===== src/rtl/fc8_irq_pkg.sv =====
// Shared constants and types for the FC8 interrupt controller.
package fc8_irq_pkg;

    localparam int IRQ_TIMER  = 0;
    localparam int IRQ_TEXT   = 1;
    localparam int IRQ_TILE   = 2;
    localparam int IRQ_SPRITE = 3;
    localparam int IRQ_AUDIO  = 4;

    localparam logic [1:0] SFR_ENABLE   = 2'd0;
    localparam logic [1:0] SFR_PENDING  = 2'd1;
    localparam logic [1:0] SFR_STATUS   = 2'd2;
    localparam logic [1:0] SFR_NMI_CTRL = 2'd3;

    typedef enum logic [1:0] {
        IDLE    = 2'd0,
        ASSERT  = 2'd1,
        SERVICE = 2'd2
    } irq_state_e;

endpackage


===== src/rtl/fc8_irq_prio_enc.sv =====
// Lowest-index-wins priority encoder over the active request vector.
module fc8_irq_prio_enc #(
    parameter int N = 5,
    parameter int W = 3
) (
    input  logic [N-1:0] req_i,
    output logic         valid_o,
    output logic [W-1:0] idx_o
);

    always_comb begin
        valid_o = |req_i;
        idx_o   = '0;
        // Scan downward so the lowest set index is the last one written.
        for (int i = N - 1; i >= 0; i--) begin
            if (req_i[i]) idx_o = W'(i);
        end
    end

endmodule


===== src/rtl/fc8_interrupt_controller.sv =====
// Merges the maskable sources into cpu_irq_n via a one-deep service FSM and
// turns VBLANK rising edges into a latched NMI.
module fc8_interrupt_controller
    import fc8_irq_pkg::*;
#(
    parameter int NUM_SRC = 5,
    parameter int VEC_W   = 3
) (
    input  logic               clk,
    input  logic               rst_n,
    input  logic [NUM_SRC-1:0] irq_src,
    input  logic               vblank_in,
    input  logic               sfr_sel,
    input  logic [1:0]         sfr_addr,
    input  logic               sfr_we,
    input  logic [7:0]         sfr_wdata,
    output logic [7:0]         sfr_rdata,
    input  logic               irq_ack,
    input  logic               nmi_ack,
    output logic               cpu_irq_n,
    output logic               cpu_nmi_n,
    output logic [VEC_W-1:0]   irq_vector
);

    irq_state_e         state_q, state_d;
    logic [NUM_SRC-1:0] src_q, en_q, pend_q, pend_d;
    logic [VEC_W-1:0]   vec_q, vec_d;
    logic               vb_q, nmi_en_q, nmi_pend_q, nmi_pend_d, nmi_n_q;
    logic               irq_n_q, irq_n_d, in_service;

    logic wr;
    assign wr = sfr_sel & sfr_we;

    logic wr_en, wr_pend, wr_status, wr_nmi;
    assign wr_en     = wr && (sfr_addr == SFR_ENABLE);
    assign wr_pend   = wr && (sfr_addr == SFR_PENDING);
    assign wr_status = wr && (sfr_addr == SFR_STATUS);
    assign wr_nmi    = wr && (sfr_addr == SFR_NMI_CTRL);

    logic unused_wdata;
    assign unused_wdata = ^sfr_wdata;

    logic               win_vld;
    logic [VEC_W-1:0]   win_idx;

    fc8_irq_prio_enc #(.N(NUM_SRC), .W(VEC_W)) u_prio (
        .req_i   (pend_q & en_q),
        .valid_o (win_vld),
        .idx_o   (win_idx)
    );

    logic               ack_take;
    logic [NUM_SRC-1:0] ack_clr, w1c_mask, rise;
    assign ack_take = (state_q == ASSERT) && win_vld && irq_ack;
    assign ack_clr  = ack_take ? (NUM_SRC'(1) << win_idx) : '0;
    assign w1c_mask = wr_pend ? sfr_wdata[NUM_SRC-1:0] : '0;
    assign rise     = irq_src & ~src_q;

    // OR-ing the rise in last lets a new edge win over a same-cycle clear.
    assign pend_d     = (pend_q & ~(w1c_mask | ack_clr)) | rise;
    assign nmi_pend_d = (nmi_pend_q & ~(nmi_ack | (wr_nmi & sfr_wdata[7])))
                      | (vblank_in & ~vb_q & nmi_en_q);

    always_ff @(posedge clk or negedge rst_n) begin
        if (!rst_n) begin
            state_q    <= IDLE;
            src_q      <= '0;
            en_q       <= '0;
            pend_q     <= '0;
            vec_q      <= '0;
            irq_n_q    <= 1'b1;
            vb_q       <= 1'b0;
            nmi_en_q   <= 1'b1;
            nmi_pend_q <= 1'b0;
            nmi_n_q    <= 1'b1;
        end else begin
            state_q    <= state_d;
            src_q      <= irq_src;
            pend_q     <= pend_d;
            vec_q      <= vec_d;
            irq_n_q    <= irq_n_d;
            vb_q       <= vblank_in;
            nmi_pend_q <= nmi_pend_d;
            nmi_n_q    <= ~nmi_pend_q;
            if (wr_en)  en_q     <= sfr_wdata[NUM_SRC-1:0];
            if (wr_nmi) nmi_en_q <= sfr_wdata[0];
        end
    end

    always_comb begin
        state_d = state_q;
        case (state_q)
            IDLE:    if (win_vld) state_d = ASSERT;
            ASSERT: begin
                if (!win_vld)     state_d = IDLE;
                else if (irq_ack) state_d = SERVICE;
            end
            SERVICE: if (wr_status) state_d = IDLE;
            default: state_d = IDLE;
        endcase
    end

    // irq_n drops only on the second cycle in ASSERT, giving the two-cycle
    // edge-to-line latency and releasing on the edge that leaves ASSERT.
    always_comb begin
        irq_n_d    = !((state_q == ASSERT) && (state_d == ASSERT));
        in_service = (state_q == SERVICE);
        vec_d      = ack_take ? win_idx : vec_q;
    end

    always_comb begin
        sfr_rdata = '0;
        case (sfr_addr)
            SFR_ENABLE:  sfr_rdata[NUM_SRC-1:0] = en_q;
            SFR_PENDING: sfr_rdata[NUM_SRC-1:0] = pend_q;
            SFR_STATUS: begin
                sfr_rdata[VEC_W-1:0] = vec_q;
                sfr_rdata[7]         = in_service;
            end
            default: begin
                sfr_rdata[0] = nmi_en_q;
                sfr_rdata[7] = nmi_pend_q;
            end
        endcase
    end

    assign cpu_irq_n  = irq_n_q;
    assign cpu_nmi_n  = nmi_n_q;
    assign irq_vector = vec_q;

endmodule


===== config.mk =====
export PLATFORM = asap7
export DESIGN_NAME = fc8_interrupt_controller
export DESIGN_NICKNAME = d
export VERILOG_FILES = /design/src/rtl/fc8_irq_pkg.sv /design/src/rtl/fc8_irq_prio_enc.sv /design/src/rtl/fc8_interrupt_controller.sv
export SDC_FILE = /design/constraint.sdc
export NUM_CORES = 1
export LEC_CHECK = 0
export BUFFER_PORTS_ARGS = -buffer_cell BUFx2_ASAP7_75t_R
export CAP_MARGIN = 20
export CORE_MARGIN = 0.5
export CORE_UTILIZATION = 54
export CORNER = WC
export DETAILED_ROUTE_END_ITERATION = 10
export GPL_TIMING_DRIVEN = 0
export HOLD_SLACK_MARGIN = 6.0
export PLACE_DENSITY = 0.8
export SYNTH_ARGS = -nofsm -noshare
export SYNTH_HDL_FRONTEND = slang
export SYNTH_SLANG_ARGS = --single-unit
export TNS_END_PERCENT = 1

===== constraint.sdc =====
# times in ps, capacitances in fF
create_clock -name clk -period 486 [get_ports clk]
set_input_delay 72.9 -clock clk [delete_from_list [all_inputs] [get_ports clk]]
set_output_delay 72.9 -clock clk [all_outputs]
set_load 5 [all_outputs]

==> impl_metrics.yaml <==
logic_synthesis:
  ys_types: 29
  synth-main-ff-cell: "DFFASRHQNx1"
  syn_avg_cell_area_sq_um: 0.144
  synth_top_cells_by_area: "DFFASRHQNx1, NAND2x1, OA21x2, INVx1, BUFx2"
  yosys.area.top_type: "DFFASRHQNx1"
  syn_inst: 132
  synthArstFlopShare_pct: 100
  ys_seq_area_share_pct: 50.0
  synth_top_area_share_pct: 50.0
  synth.yosys.warnings: 1
  syn_area_sq_um: 19.0
  ys_seq_elements: 25
floorplanning:
  ios: 35
  die-area_sq_um: 48.0
  die_x_um: 6.93
  start_util_pct: 56.8
  core_area_sq_um: 33.4
  rows: 21
  dieHeight_um: 6.93
pwr:
  power_density_nw_per_um2: 6710
  peakVddDrop_mv: 5.39
  p_leak_nw: 212
  p_total_mw: 0.162
global_routing:
  busiest_layer: "M2"
  grt_pass1_vias: 1419
  grt_pass1_wl_um: 579
  grt_usage_pct: 9.28
  grt_max_degree: 26
  overflow: 0
  grtUsagem2_pct: 20.4
  m4_usage_pct: 2.25
  grt.m3_usage_pct: 19.9
route:
  vias: 1384
  vias_per_cell: 5.84
  totalWireLength_um: 334
  drtIter0Drc: 8
  postRouteAntennaNets: 0
  post-route-drc-count: 0
  drt-pass1-iter-count: 2
  wl_per_cell_um: 1.41
sta:
  maxSlewHeadroom_pct: 46.1
  fmax_mhz: 2310
  setup_tns_ps: 0
  rsz0062_at_grt: "false"
  skew_ps: 7.52
  finalCritPeriodShare_pct: 88.9
  finalSetupViolCount: 0
  maxSlewViolCount: 0
  tightest_slew_ps: 173
  period_needed_ps: 432
  hold_violations: 0
worst_setup_path:
  critPathArrivalTime_ps: 359
  cpPeakStageDelay_ps: 118
  crit_buf_inv: 2
  cp-start-kind: "flip-flop"
  path_cells: "INVx1 -> OR3x1 -> OA21x2 -> NOR2x1 -> BUFx2"
  reg2reg_slack_ps: 97
  rr_startpoint: "pend_q[1]"
  reg2regPathDepth: 5
  cpMaxStageDelayCell: "DFFASRHQNx1"
  critPathMaxFanout: 5
  critPathCaptureType: "output pin"
  crit_required_ps: 413
  critPathKind: "reg2out"
  r2r-end: "pend_q[4]"
  path_delay_family: "flip-flops"
layout:
  layout_common_cells: "BUFx2, DFFASRHQNx1, TIEHIx1, INVx1, NAND2x1"
  num_antenna_cells: 0
  fin_nets: 218
  layout-drive-gt1-share_pct: 37.9
  mostFrequentLayoutCell: "BUFx2"
  syn2layout_area_growth_pct: 27.5
placement:
  dp_hpwl_um: 259
  gp_congestion: 0.476
  port-buffer-count: 28
worst_hold_path:
  hp-start: "nmi_ack"
  hold_end: "nmi_pend_q"
  min_path_type: "in2reg"
  hold_depth: 3
cts:
  root_buffer: "BUFx2"
  clk_pin_slew_worst_paths_ps: 66
  clock_sinks: 25
  clockBufferDepth: 2
  cts_max_level: 1
  ctsResizeCount: 0
  clkLatencyLatePin_ps: 74
  cts_tree: "built"
  cts_buffers: 3
job:
  cap_violations: 0
outcome:
  status: "finished clean"
-- logic make-up (layout without fill, tap and decap cells) --
| family | after synthesis | in the layout | synth area share (%) |
|---|---|---|---|
| other | 2 | 27 | 0.461 |
| AND/OR/NAND/NOR | 43 | 43 | 21.0 |
| AO/OA/AOI/OAI | 31 | 31 | 19.3 |
| buffers and inverters | 31 | 69 | 9.30 |
| flip-flops | 25 | 25 | 50.0 |
-- layout make-up --
class                      count  area, sq um
buffer                        12        0.904
multi-input combinational     74         7.64
timing repair buffer          34         2.48
tie                           27         1.18
sequential                    25         9.48
tap                           42         1.22
inverter                      19        0.860
clock buffer                   4        0.423
fill                         171         9.19
-- how the worst max path moves through the flow --
stage / startpoint / cells past startpoint / slack [ps] / end
2_1_floorplan: en_q[1] / 5 / 128 / pend_q[4]
3_3_place_gp: sfr_addr[0] / 5 / 93 / sfr_rdata[0]
3_5_place_dp: sfr_addr[0] / 5 / 91 / sfr_rdata[0]
4_1_cts: state_q[0] / 5 / 55 / sfr_rdata[7]
5_1_grt: state_q[0] / 5 / 37 / sfr_rdata[7]
6_report: state_q[0] / 5 / 54 / sfr_rdata[7]
-- stage by stage --
| step | instances | worst slack, ps | utilization (%) | hold slack [ps] | cell area [sq um] |
|---|---|---|---|---|---|
| after floorplan | 157 | 128 | - | 30.1 | 20.1 |
| after global placement | 227 | 92.8 | 69.9 | 75.7 | 23.3 |
| after detailed placement | 227 | 91.0 | 69.9 | 77.5 | 23.3 |
| final | 237 | 53.9 | 72.5 | 14.0 | 24.2 |
| after CTS | 237 | 55.4 | 72.5 | 14.3 | 24.2 |
| after global routing | 237 | 37.1 | 72.5 | 9.95 | 24.2 |
-- cells in the mapped netlist, types with 4 or more instances --
master and number:
AO32x1 4, NAND2x1 15, OA211x2 4, OA21x2 8, AND2x2 4, OR3x1 7
DFFASRHQNx1 25, OAI22x1 5, NOR2x1 5, AO21x1 5, BUFx2 10, INVx1 18
-- layer usage --
metal | wire length (um) | share of wire, %
M2 | 112 | 34
M6 | 0 | 0
M4 | 30 | 9.0
M7 | 0 | 0
M3 | 176 | 53
M5 | 14 | 4.2
-- timing repair --
| item | in CTS | in global routing |
|---|---|---|
| setup buffers | 0 | 0 |
| hold buffers | 6 | 0 |
| endpoints found under the hold margin | 6 | 0 |
-- report_power, final --
part,internal (mW),total (mW),switching [mW]
Sequential,0.0581,0.0710,0.0128
Combinational,0.0315,0.0652,0.0336
Clock,0.0118,0.0259,0.0141
Total,0.101,0.162,0.0606
-- registers in the layout (all words and copies together), names as in the netlist --
| name | flops |
|---|---|
| cpu_irq_n | 1 |
| cpu_nmi_n | 1 |
| en_q | 5 |
| irq_vector | 3 |
| nmi_en_q | 1 |
| nmi_pend_q | 1 |
| pend_q | 5 |
| src_q | 5 |
| state_q | 2 |
| vb_q | 1 |
-- worst min-delay path: stages --
cell and delay [ps]:
BUFx2 19, OA33x2 24, INVx1 9
(Power assumes the default switching activity.)
